### src/rtl/pc_redirect_unit.sv
`default_nettype none
// ============================================================================
// Module   : pc_redirect_unit
// Purpose  : Fetch program-counter sequencer. It advances the PC by 4, holds
//            it on a hazard stall, and loads a word-aligned redirect target
//            from branch resolution. After each redirect it raises the
//            IF/ID and ID/EX squash strobes for FLUSH_CYCLES cycles.
// Ports    : Clk           - single clock, rising edge
//            Rst           - asynchronous reset, active low
//            Stall         - hazard hold request (freezes PC in RUN/HOLD)
//            PCSrc         - redirect request
//            PCNew[31:0]   - redirect target, meaningful when PCSrc=1
//            PC[31:0]      - registered fetch address
//            PCPlus4[31:0] - PC+4, combinational, wraps modulo 2^32
//            FlushIF       - registered squash of IF/ID
//            FlushID       - registered squash of ID/EX
//            Misaligned    - one-cycle flag, accepted target had bits[1:0]!=0
//            RedirectCount - saturating count of accepted redirects
//            State[1:0]    - RUN=00, HOLD=01, FLUSH=10
// Revision : 1.0 - initial release
// ============================================================================
module pc_redirect_unit #(
  parameter logic [31:0] RESET_PC     = 32'h0000_0000,
  parameter int unsigned FLUSH_CYCLES = 1              // legal range 1..3
) (
  input  logic        Clk,
  input  logic        Rst,
  input  logic        Stall,
  input  logic        PCSrc,
  input  logic [31:0] PCNew,
  output logic [31:0] PC,
  output logic [31:0] PCPlus4,
  output logic        FlushIF,
  output logic        FlushID,
  output logic        Misaligned,
  output logic [15:0] RedirectCount,
  output logic [1:0]  State
);

  typedef enum logic [1:0] {
    RUN   = 2'b00,
    HOLD  = 2'b01,
    FLUSH = 2'b10
  } state_t;

  // The flush counter holds the number of FLUSH cycles still to come after
  // the current one, so the acceptance edge loads FLUSH_CYCLES-1.
  localparam logic [1:0]  FLUSH_LOAD = 2'(FLUSH_CYCLES - 1);
  localparam logic [15:0] COUNT_MAX  = 16'hFFFF;

  state_t      state_q;
  logic [1:0]  flush_cnt_q;
  logic [31:0] pc_q;
  logic        flush_q;
  logic        misaligned_q;
  logic [15:0] redirect_cnt_q;
  logic [31:0] pc_plus4;

  // Natural 32-bit addition wraps 0xFFFFFFFC -> 0x00000000.
  assign pc_plus4 = pc_q + 32'd4;

  always_ff @(posedge Clk or negedge Rst) begin
    if (!Rst) begin
      state_q        <= RUN;
      flush_cnt_q    <= 2'd0;
      pc_q           <= RESET_PC;
      flush_q        <= 1'b0;
      misaligned_q   <= 1'b0;
      redirect_cnt_q <= 16'd0;
    end else begin
      // Misaligned is a single-cycle pulse; only the acceptance edge sets it.
      misaligned_q <= 1'b0;
      case (state_q)
        RUN, HOLD: begin
          if (PCSrc) begin
            // Redirect wins over a simultaneous stall.
            pc_q         <= {PCNew[31:2], 2'b00};
            state_q      <= FLUSH;
            flush_cnt_q  <= FLUSH_LOAD;
            flush_q      <= 1'b1;
            misaligned_q <= |PCNew[1:0];
            if (redirect_cnt_q != COUNT_MAX) begin
              redirect_cnt_q <= redirect_cnt_q + 16'd1;
            end
          end else if (Stall) begin
            state_q <= HOLD;
            flush_q <= 1'b0;
          end else begin
            pc_q    <= pc_plus4;
            state_q <= RUN;
            flush_q <= 1'b0;
          end
        end
        FLUSH: begin
          // The squashed slots are refilled sequentially; stall and any
          // further redirect request are ignored until the flush drains.
          pc_q <= pc_plus4;
          if (flush_cnt_q != 2'd0) begin
            flush_cnt_q <= flush_cnt_q - 2'd1;
            flush_q     <= 1'b1;
          end else begin
            state_q <= Stall ? HOLD : RUN;
            flush_q <= 1'b0;
          end
        end
        default: begin
          // Encoding 2'b11 cannot be reached; fall back to RUN if it appears.
          state_q     <= RUN;
          flush_cnt_q <= 2'd0;
          flush_q     <= 1'b0;
        end
      endcase
    end
  end

  assign PC            = pc_q;
  assign PCPlus4       = pc_plus4;
  assign FlushIF       = flush_q;
  assign FlushID       = flush_q;
  assign Misaligned    = misaligned_q;
  assign RedirectCount = redirect_cnt_q;
  assign State         = state_q;

endmodule
`default_nettype wire
### config.mk
export PLATFORM = ihp-sg13g2
export DESIGN_NAME = pc_redirect_unit
export DESIGN_NICKNAME = d
export VERILOG_FILES = /design/src/rtl/pc_redirect_unit.sv
export SDC_FILE = /design/constraint.sdc
export NUM_CORES = 1
export LEC_CHECK = 0
export ABC_AREA = 1
export BUFFER_PORTS_ARGS = -buffer_cell sg13g2_buf_1
export CAP_MARGIN = 20
export CORE_ASPECT_RATIO = 0.75
export CORE_MARGIN = 17
export CORE_UTILIZATION = 55
export CTS_CLUSTER_SIZE = 4
export DETAILED_ROUTE_END_ITERATION = 8
export GPL_TIMING_DRIVEN = 1
export PLACE_DENSITY = 0.95
export SLEW_MARGIN = 25
export SYNTH_ARGS = -nofsm -noshare
export SYNTH_HDL_FRONTEND = slang
export SYNTH_SLANG_ARGS = --single-unit
### constraint.sdc
create_clock -name Clk -period 6.5 [get_ports Clk]
set_input_delay 0 -clock Clk [delete_from_list [all_inputs] [get_ports Clk]]
set_output_delay 0 -clock Clk [all_outputs]
set_load 0.05 [all_outputs]
==> out/metrics.yaml, run 1 <==
status: "finished, final reports clean"
grt_antenna_before_repair: 0
clk_path_buf_depth: 2
setup_violations: 0
drive_gt1_share_pct: 2.92
hold_viol: 0
worst_setup_path_end_kind: "output pin"
drv_fanout: 0
synthTopCellsByCount: "68 x inv_1, 52 x dfrbpq_1, 49 x o21ai_1"
rsz0062_at_grt: "no"
syn-instance-count: 368
powerDensity_nw_per_um2: 176
grt_max_degree: 9
p_leak_nw: 187
drc_errors: 0
cp_common_cell: "nor3_2"
io_buffers: 116
start_util_pct: 58.7
n_tap_cell: 0
clk_pin_slew_ns: 0.05
yosysSeqAreaShare_pct: 48.7
cts_root_buf: "buf_4"
critical_path_arrival_ns: 3.13
maxCapViolations: 0
ys_types: 22
die_area_um2: 17400
maxSlewViolCount: 0
dr.first_iter.drc_count: 196
crit_fanout: 5
drt-total-wl_um: 12300
fin_crit_ns: 3.13
hpwl_um: 10000
ys_warn_count: 1
final_nets: 548
skew_ns: 0.00468
max_stage_delay_ns: 0.31
dr_wl_metal4_um: 644
yosysTopAreaCell: "dfrbpq_1"
ant_nets: 0
cp_slowest_cell: "nand4_1"
postLayoutCellArea_um2: 6420
grt_pass1_wl_um: 19200
timing.hold.ws_ns: 0.00789
min_path_cells: 3
setup.worst_path.class: "reg -> out"
die-width_um: 147
area_growth_pct: 22.7
ctsResizeCount: 0
crit_path_start_kind: "register"
htreeDepth: 3
synth_area_leaders: "dfrbpq_1 49%, o21ai_1 8.5%, a21oi_1 7.1%"
via_per_inst: 5.92
gp_congestion: 0.537
synth.most_common_cell: "inv_1"
die_y_um: 118
rr_worst_depth: 13
clkSinkCount: 52
fmax_mhz: 319
max-slew-margin-rel_pct: 84.9
synth_ff_type: "dfrbpq_1"
metal3_wirelength_um: 5430
pin_count: 121
core_area_um2: 8920
worst_pin_slew_ns: 0.379
fill_cells: 441
grt_usage_pct: 9.70
worstPathRequired_ns: 6.50
clkLatencyLatePin_ns: 0.24
avgSynthCellArea_um2: 14.2
first_global_vias: 2910
synth_top_area_share_pct: 48.7
antenna_cells: 0
numCtsBuffers: 9
post_dp_cell_area_um2: 6140
grt-ovfl-total: 0
timing.final.crit_share_pct: 48.2
vias: 3044
totalPowerFinal_w: 0.00113
num_rows: 21
wl_per_cell_um: 23.9
holdCritPathClass: "in -> reg"
wl_metal2_um: 6190
worstPathCellList: "nand2_2 > nor3_2 > nand4_1 > nor3_2 > nand4_1 > nor3_2 > nand4_1 > nor3_2 > nand4_1 > nor3_2 > nand3_1 > nand2_1 > buf_1"
max-vdd-ir-drop_mv: 2.07
cts_tree: "done"
final.setup.tns_ns: 0
drtPass1Iterations: 5
synth_area_um2: 5230
synth-seq-cells: 52
==> critical path: cells and delay by family (launching register included) <==
kind	cells	cell delay (ns)
simple gates	12	2.45
flops	1	0.24
buf+inv	1	0.22
==> through the flow <==
step,cells,utilization [%],setup slack [ns]
finish,514,72.0,3.37
global route,514,72.0,3.04
CTS,514,72.0,3.38
detailed placement,493,68.8,3.64
global placement,493,68.8,3.91
floorplan,371,-,3.68
==> power breakdown <==
part           switching [W]  total (W)  internal, W
registers          0.0000426   0.000563     0.000521
clock network      0.0000678   0.000121    0.0000529
logic               0.000346   0.000444    0.0000975
total               0.000457    0.00113     0.000671
==> cell families after synthesis <==
family	synth area share, %
AO/OA/AOI/OAI	17.9
XOR/XNOR	6.38
buffers and inverters	9.61
flip-flops	48.7
other	0.139
AND/OR/NAND/NOR	17.2
==> placed cells by master, fill, tap and decap left out <==
master         netlist  layout
nand2b_1             3       3
a22oi_1             10      10
nand2_1             36      36
nor2b_1             12      12
a21o_1               1       1
a21oi_1             41      41
nor2_1              22      22
nor3_1               6       6
nand3_1              8       8
o21ai_1             49      49
nand4_1              8       8
xor2_1               5       5
nor4_1               1       1
and2_1               3       3
buf_1               17     140
nand2_2              1       1
xnor2_1             18      18
nor3_2               5       5
inv_1               68      72
tielo                1       4
dlygate4sd3_1        0       8
dfrbpq_1            52      52
buf_4                0       9
==> registers in the layout (all words and copies together), names as in the netlist <==
| name | flops |
|---|---|
| PC | 30 |
| RedirectCount | 16 |
| State | 2 |
| flush_cnt_q | 2 |
| FlushID | 1 |
| Misaligned | 1 |
==> layer usage <==
metal | track usage (%) | vias to the layer above | part of all wire, %
Metal5 | 0 | - | 0
Metal4 | 0.134 | 0 | 5.2
Metal3 | 15.2 | 156 | 44
Metal2 | 24.6 | 1378 | 50
Metal1 | - | 1510 | -
==> path summary, 6_finish.rpt <==
check                                          endpoint                       start  slack, ns
max                                         PCPlus4[30]           PC[2]$_DFFE_PN0P_       3.37
min                                   PC[6]$_DFFE_PN0P_                    PCNew[6]      0.008
max reg2reg                          PC[29]$_DFFE_PN0P_           PC[2]$_DFFE_PN0P_       3.61
min reg2reg                  flush_cnt_q[1]$_DFFE_PN0P_  flush_cnt_q[1]$_DFFE_PN0P_       0.28
max in group asynchronous            PC[12]$_DFFE_PN0P_                         Rst       5.70
min in group asynchronous  RedirectCount[2]$_DFFE_PN0P_                         Rst       0.03
==> repair_timing <==
item | in CTS | in global routing
setup endpoints to repair | 0 | 0
hold endpoints to repair | 7 | 0
hold buffers | 8 | 0
setup buffers | 0 | 0
==> cell type report <==
cell class | count | area, µm² | area share (%)
clock buffers | 9 | 131 | 2.04
tie cells | 4 | 29.0 | 0.452
clock inverters | 4 | 21.8 | 0.339
inverters | 68 | 370 | 5.77
repair buffers | 148 | 1150 | 17.9
multi-input cells | 229 | 2170 | 33.9
flip-flops and latches | 52 | 2550 | 39.7
Note: power is estimated with default switching activity, not from simulation.
==> run 2: changes to the inputs <==
--- a/config.mk
+++ b/config.mk
@@ -10,11 +10,11 @@
 export CAP_MARGIN = 20
 export CORE_ASPECT_RATIO = 0.75
 export CORE_MARGIN = 17
-export CORE_UTILIZATION = 55
+export CORE_UTILIZATION = 51
 export CTS_CLUSTER_SIZE = 4
 export DETAILED_ROUTE_END_ITERATION = 8
 export GPL_TIMING_DRIVEN = 1
-export PLACE_DENSITY = 0.95
+export PLACE_DENSITY = 0.91
 export SLEW_MARGIN = 25
 export SYNTH_ARGS = -nofsm -noshare
 export SYNTH_HDL_FRONTEND = slang
==> constraint.sdc (replaced) <==
create_clock -name Clk -period 3 [get_ports Clk]
set_input_delay 0 -clock Clk [delete_from_list [all_inputs] [get_ports Clk]]
set_output_delay 0 -clock Clk [all_outputs]
set_load 0.05 [all_outputs]
==> run 2 against run 1 <==
  * Wire length is 2.6% higher
  * First-iteration DRC count is 19% lower
  * Total power is 120% higher
  * Non-clock buffer count is 16 higher
  * Clock power is 120% higher
  * Critical endpoint unchanged
==> out/metrics.yaml, run 2 (same netlist as run 1, synthesis figures left out) <==
timing.final.crit_share_pct: 90.3
worstPathRequired_ns: 3.00  # -3.50 ns
max_stage_delay_ns: 0.24  # -0.07 ns
hpwl_um: 10300  # +2.8%
holdCritPathClass: "in -> async"
final_nets: 564  # +2.9%
powerDensity_nw_per_um2: 372  # +110%
dp_slack_ns: 0.186  # -3.46 ns
htreeDepth: 3  # unchanged
critPathTopFamily: "simple AND/OR/NAND/NOR gates"
maxSlewViolCount: 0  # unchanged
setup.worst_path.class: "reg -> out"
antenna_cells: 0  # unchanged
io_buffers: 116  # unchanged
die-width_um: 151  # +3.0%
critical_path_arrival_ns: 2.71  # -0.42 ns
worst_pin_slew_ns: 0.270  # -0.108 ns
dr.first_iter.drc_count: 159  # -19%
ant_nets: 0  # unchanged
vias: 2930  # -3.7%
core_area_um2: 9700  # +8.8%
maxCapViolations: 0  # unchanged
grt-ovfl-total: 0  # unchanged
internal_power_w: 0.00146  # +120%
largest_register_ffs: 30  # unchanged
metal3_wirelength_um: 5470  # +0.57%
cp_slowest_cell: "dfrbpq_1"
gp_congestion: 0.568  # +5.7%
die_area_um2: 18400  # +5.8%
drv_fanout: 0  # unchanged
critPathBufInv: 2  # +1
p_comb_share_pct: 39.5  # +0.2 points
drt-total-wl_um: 12600  # +2.6%
crit_fanout: 5  # unchanged
n_tap_cell: 0  # unchanged
drc_errors: 0  # unchanged
cp_common_cell: "nor3_2"
grt_pass1_wl_um: 19200  # -0.19%
setup_violations: 0  # unchanged
drive_gt1_share_pct: 3.58  # +0.67 points
worstPathCellList: "nand2_2 > nor3_2 > nand4_1 > nor3_2 > nand4_1 > nor3_2 > nand4_1 > nor3_2 > nand4_1 > buf_2 > nor3_2 > nand3_1 > nand2_1 > buf_2"
clk_path_buf_depth: 2  # unchanged
num_rows: 22  # +4.8%
max-slew-margin-rel_pct: 89.2  # +4.3 points
clkPwrFrac_pct: 10.6  # about the same
hold_viol: 0  # unchanged
grt_max_degree: 9  # unchanged
final_common_cell: "buf_1"
dr_wl_metal4_um: 321  # -50%
fin_crit_ns: 2.71
first_global_vias: 2991  # +2.8%
cts_tree: "done"
p_leak_nw: 230  # +23%
status: "finished, final reports clean"
grt_antenna_before_repair: 0  # unchanged
switchingPower_w: 0.000992  # +120%
wl_metal2_um: 6800  # +9.8%
pin_count: 121  # unchanged
fmax_mhz: 369
seq_power_share_pct: 49.8  # about the same
start_util_pct: 53.9  # -4.7 points
clkSinkCount: 52  # unchanged
setup_ws_ns: 0.292  # -3.07 ns
drtPass1Iterations: 4  # -1
clkLatencyLatePin_ns: 0.23  # about the same
switching_share_pct: 40.5  # about the same
wl_per_cell_um: 23.7  # -0.54%
layout_common_cells: "147 x buf_1, 72 x inv_1, 52 x dfrbpq_1, 49 x o21ai_1, 41 x a21oi_1"
clk_pin_slew_ns: 0.05  # about the same
rsz0062_at_grt: "no"
worst_setup_path_end_kind: "output pin"
max-vdd-ir-drop_mv: 7.35  # +260%
skew_ns: 0.00687  # +0.00219 ns
die_y_um: 122  # +2.7%
area_growth_pct: 25.9
via_per_inst: 5.53  # -6.7%
crit_path_start_kind: "register"
final.setup.tns_ns: 0  # unchanged
grt_usage_pct: 9.18  # -0.52 points
cts_root_buf: "buf_4"
numCtsBuffers: 9  # unchanged
==> run 2: final timing paths <==
| check | depth (start not counted) | startpoint | slack (ns) | endpoint |
|---|---|---|---|---|
| hold / removal | 1 | Rst | 0.007 | RedirectCount[1]$_DFFE_PN0P_ |
| setup reg to reg | 15 | PC[2]$_DFFE_PN0P_ | 0.45 | PC[30]$_DFFE_PN0P_ |
| setup / recovery | 14 | PC[2]$_DFFE_PN0P_ | 0.29 | PCPlus4[30] |
| max in group asynchronous | 5 | Rst | 2.09 | PC[3]$_DFFE_PN0P_ |
| hold reg to reg | 1 | flush_cnt_q[1]$_DFFE_PN0P_ | 0.28 | flush_cnt_q[1]$_DFFE_PN0P_ |
| min in group Clk | 5 | PCNew[14] | 0.02 | PC[14]$_DFFE_PN0P_ |
==> run 2: cell type report <==
cell class	count	area [µm²]
Clock inverter	4	21.8
Clock buffer	9	131
Fill cell	494	3110
Tie cell	4	29.0
Timing Repair Buffer	164	1320
Sequential cell	52	2550
Inverter	68	370
Multi-Input combinational cell	229	2170
==> run 2: layer usage <==
| metal | global-route usage [%] | share of wire (%) |
|---|---|---|
| Metal3 | 14.5 | 43 |
| Metal4 | 0 | 2.6 |
| Metal5 | 0 | 0 |
| Metal2 | 23.2 | 54 |
==> run 2: what timing repair did <==
action / 4_1_cts / 5_1_grt
gates resized for setup: 0 / 2
setup buffers: 1 / 7
pin swaps: 1 / 4
hold buffers: 13 / 0
setup endpoints to repair: 2 / 5
endpoints found under the hold margin: 12 / 0
==> run 2: per-stage QoR <==
step / hold WS [ns] / util, % / instances / power [W] / cell area (µm²)
2_1_floorplan: 0.0970 / - / 371 / 0.00193 / 5250
3_3_place_gp: 0.162 / 63.5 / 496 / 0.00216 / 6160
3_5_place_dp: 0.169 / 63.5 / 496 / 0.00219 / 6160
4_1_cts: 0.00389 / 67.3 / 523 / 0.00246 / 6530
5_1_grt: 0.00251 / 67.9 / 530 / 0.00256 / 6590
6_report: 0.00744 / 67.9 / 530 / 0.00245 / 6590
==> run 2: power groups by stage <==
stage,combinational [W],clock (W),sequential [W]
2_1_floorplan,0.000462,0,0.00147
5_1_grt,0.00103,0.000288,0.00123
3_3_place_gp,0.000942,0,0.00122
6_report,0.000970,0.000261,0.00122
3_5_place_dp,0.000956,0,0.00123
4_1_cts,0.000971,0.000264,0.00122
==> run 3: changes to the inputs <==
--- a/config.mk
+++ b/config.mk
@@ -8,13 +8,15 @@
 export ABC_AREA = 1
 export BUFFER_PORTS_ARGS = -buffer_cell sg13g2_buf_1
 export CAP_MARGIN = 20
+export CELL_PAD_IN_SITES_DETAIL_PLACEMENT = 0
+export CELL_PAD_IN_SITES_GLOBAL_PLACEMENT = 1
 export CORE_ASPECT_RATIO = 0.75
 export CORE_MARGIN = 17
-export CORE_UTILIZATION = 51
+export CORE_UTILIZATION = 38
 export CTS_CLUSTER_SIZE = 4
 export DETAILED_ROUTE_END_ITERATION = 8
 export GPL_TIMING_DRIVEN = 1
-export PLACE_DENSITY = 0.91
+export PLACE_DENSITY_LB_ADDON = 0.1
 export SLEW_MARGIN = 25
 export SYNTH_ARGS = -nofsm -noshare
 export SYNTH_HDL_FRONTEND = slang
==> run 3 against run 2 <==
  * Maximum frequency shrank 2.4%
  * Sequential power is essentially flat
  * Final cell count grew 3.6%
  * Total power shrank 0.33%
  * Wire length grew 0.68%
  * First-iteration DRC count shrank 21%
  * Sequential cell count is the same
  * Global-route usage shrank 1.7 points
  * Final area grew 2.2%
  * Hold slack gained 0.0069 ns
  * Non-clock buffer count grew 19
==> out/metrics.yaml, run 3 (same netlist as run 1, synthesis figures left out) <==
status: "finished, final reports clean"
crit_path_start_kind: "register"
io_buffers: 116  # unchanged
final_common_cell: "buf_1"
fill_cells: 816  # +65%
dp_slack_ns: 0.282  # +0.0959 ns
critPathBufInv: 22  # +20
maxCapViolations: 0  # unchanged
holdCritPathClass: "in -> reg"
first_global_vias: 2968  # -0.77%
n_tap_cell: 0  # unchanged
holdPathEnd: "PC[29]$_DFFE_PN0P_"
clk_path_buf_depth: 2  # unchanged
final.setup.tns_ns: 0  # unchanged
setup.worst_path.class: "reg -> out"
post_dp_cell_area_um2: 6140  # -0.38%
wl_metal2_um: 6180  # -9.1%
die_y_um: 136  # +11%
drive_gt1_share_pct: 3.28  # -0.31 points
fin_crit_ns: 2.77  # +0.0660 ns
grt_antenna_before_repair: 0  # unchanged
layout_common_cells: "166 x buf_1, 72 x inv_1, 52 x dfrbpq_1, 49 x o21ai_1, 41 x a21oi_1"
largest_register_ffs: 30  # unchanged
min_path_cells: 3
max_stage_delay_ns: 0.24  # about the same
fmax_mhz: 360  # -2.4%
dr.first_iter.drc_count: 125  # -21%
cp_common_cell: "buf_1"
maxSlewViolCount: 0  # unchanged
antenna_cells: 0  # unchanged
via_per_inst: 5.29  # -4.3%
grt_usage_pct: 7.45  # -1.7 points
final_nets: 583  # +3.4%
vias: 2905  # -0.85%
worst_setup_path_end_kind: "output pin"
hpwl_um: 10000  # -2.5%
hold_viol: 0  # unchanged
clkLatencyLatePin_ns: 0.24  # about the same
dp_cells: 493  # -0.60%
p_leak_nw: 432  # +88%
min_from: "PCNew[29]"
metal3_wirelength_um: 6270  # +15%
timing.final.crit_share_pct: 92.5  # +2.2 points
worstPathRequired_ns: 3.00  # about the same
numCtsBuffers: 9  # unchanged
cts_tree: "done"
postLayoutCellArea_um2: 6730  # +2.2%
rr_worst_depth: 28  # +13
area_growth_pct: 28.7
core_area_um2: 13300  # +37%
drtPass1Iterations: 4  # unchanged
powerDensity_nw_per_um2: 363  # -2.5%
max-vdd-ir-drop_mv: 3.65  # -50%
dr_wl_metal4_um: 218  # -32%
htreeDepth: 3  # unchanged
drc_errors: 0  # unchanged
ctsResizeCount: 0  # unchanged
grt-ovfl-total: 0  # unchanged
cp_slowest_cell: "dfrbpq_1"
clkSinkCount: 52  # unchanged
critPathTopFamily: "buffers and inverters"
finalCoreUtilization_pct: 50.8  # -17 points
grt_pass1_wl_um: 19200  # about the same
cts_root_buf: "buf_4"
crit_fanout: 5  # unchanged
ff2ff_setup_slack_ns: 0.44  # about the same
final_cell_count_no_fill: 549  # +3.6%
start_util_pct: 39.5  # -14 points
skew_ns: 0.00693  # +0.0000599 ns
wl_per_cell_um: 23.1  # -2.8%
critical_path_arrival_ns: 2.77  # +0.06 ns
grt_max_degree: 9  # unchanged
drv_fanout: 0  # unchanged
setup_ws_ns: 0.226  # -0.0660 ns
reg2reg_to: "PC[10]$_DFFE_PN0P_"
max-slew-margin-rel_pct: 89.3  # +0.12 points
die-width_um: 169  # +12%
clk_pin_slew_ns: 0.05  # about the same
pin_count: 121  # unchanged
die_area_um2: 23000  # +25%
gp_congestion: 0.511  # -10%
setup_violations: 0  # unchanged
reg2reg_from: "PC[2]$_DFFE_PN0P_"
num_rows: 26  # +18%
ant_nets: 0  # unchanged
worst_pin_slew_ns: 0.267  # -0.00296 ns
drt-total-wl_um: 12700  # +0.68%
## run 3: cell types whose count changed in the layout (fill, tap and decap cells not counted), sizes merged
cell,change
buf,+18
dlygate4sd3,+1
## run 3: worst max path at each step
stage / startpoint / endpoint / cells after the start
after floorplan: PC[2]$_DFFE_PN0P_ / PC[29]$_DFFE_PN0P_ / 13
after global placement: PC[2]$_DFFE_PN0P_ / PCPlus4[30] / 13
after detailed placement: PC[2]$_DFFE_PN0P_ / PC[29]$_DFFE_PN0P_ / 13
after CTS: PC[2]$_DFFE_PN0P_ / PCPlus4[30] / 13
after global routing: PC[2]$_DFFE_PN0P_ / PCPlus4[30] / 16
final: PC[2]$_DFFE_PN0P_ / PCPlus4[10] / 27
## run 3: tightest hold or removal path, delay by kind of cell
kind                   cells  cell delay (ns)
buffers and inverters      1             0.06
AOI/OAI and AO/OA          2             0.16
## run 3: cell type report
class                      instances  area [µm²]  share of cell area, %
tie                                4        29.0                  0.431
multi-input combinational        229        2170                   32.3
timing repair buffer             183        1460                   21.7
clock buffer                       9         131                   1.94
sequential                        52        2550                   37.8
clock inverter                     4        21.8                  0.323
inverter                          68         370                   5.50
## run 3: metrics by stage
stage | power [W] | hold WS [ns]
2_1_floorplan | 0.00193 | 0.0970
6_report | 0.00244 | 0.0144
5_1_grt | 0.00258 | 0.00997
4_1_cts | 0.00246 | 0.000361
3_3_place_gp | 0.00218 | 0.172
3_5_place_dp | 0.00218 | 0.178
## run 3: power by group
part	switching [W]	internal, W	total (W)
registers	0.0000887	0.00113	0.00122
logic	0.000741	0.000220	0.000961
clock network	0.000152	0.000115	0.000267
## run 3: timing repair
item | CTS | global route
setup endpoints to repair | 0 | 7
hold buffers | 14 | 0
endpoints found under the hold margin | 13 | 0
setup buffers | 0 | 29
## run 3: routing by layer
metal	global-route usage (%)	up-vias	part of all wire (%)
Metal5	0	-	0
Metal4	0	0	1.7
Metal3	13.5	37	49
Metal2	16.7	1284	49
Metal1	-	1584	-
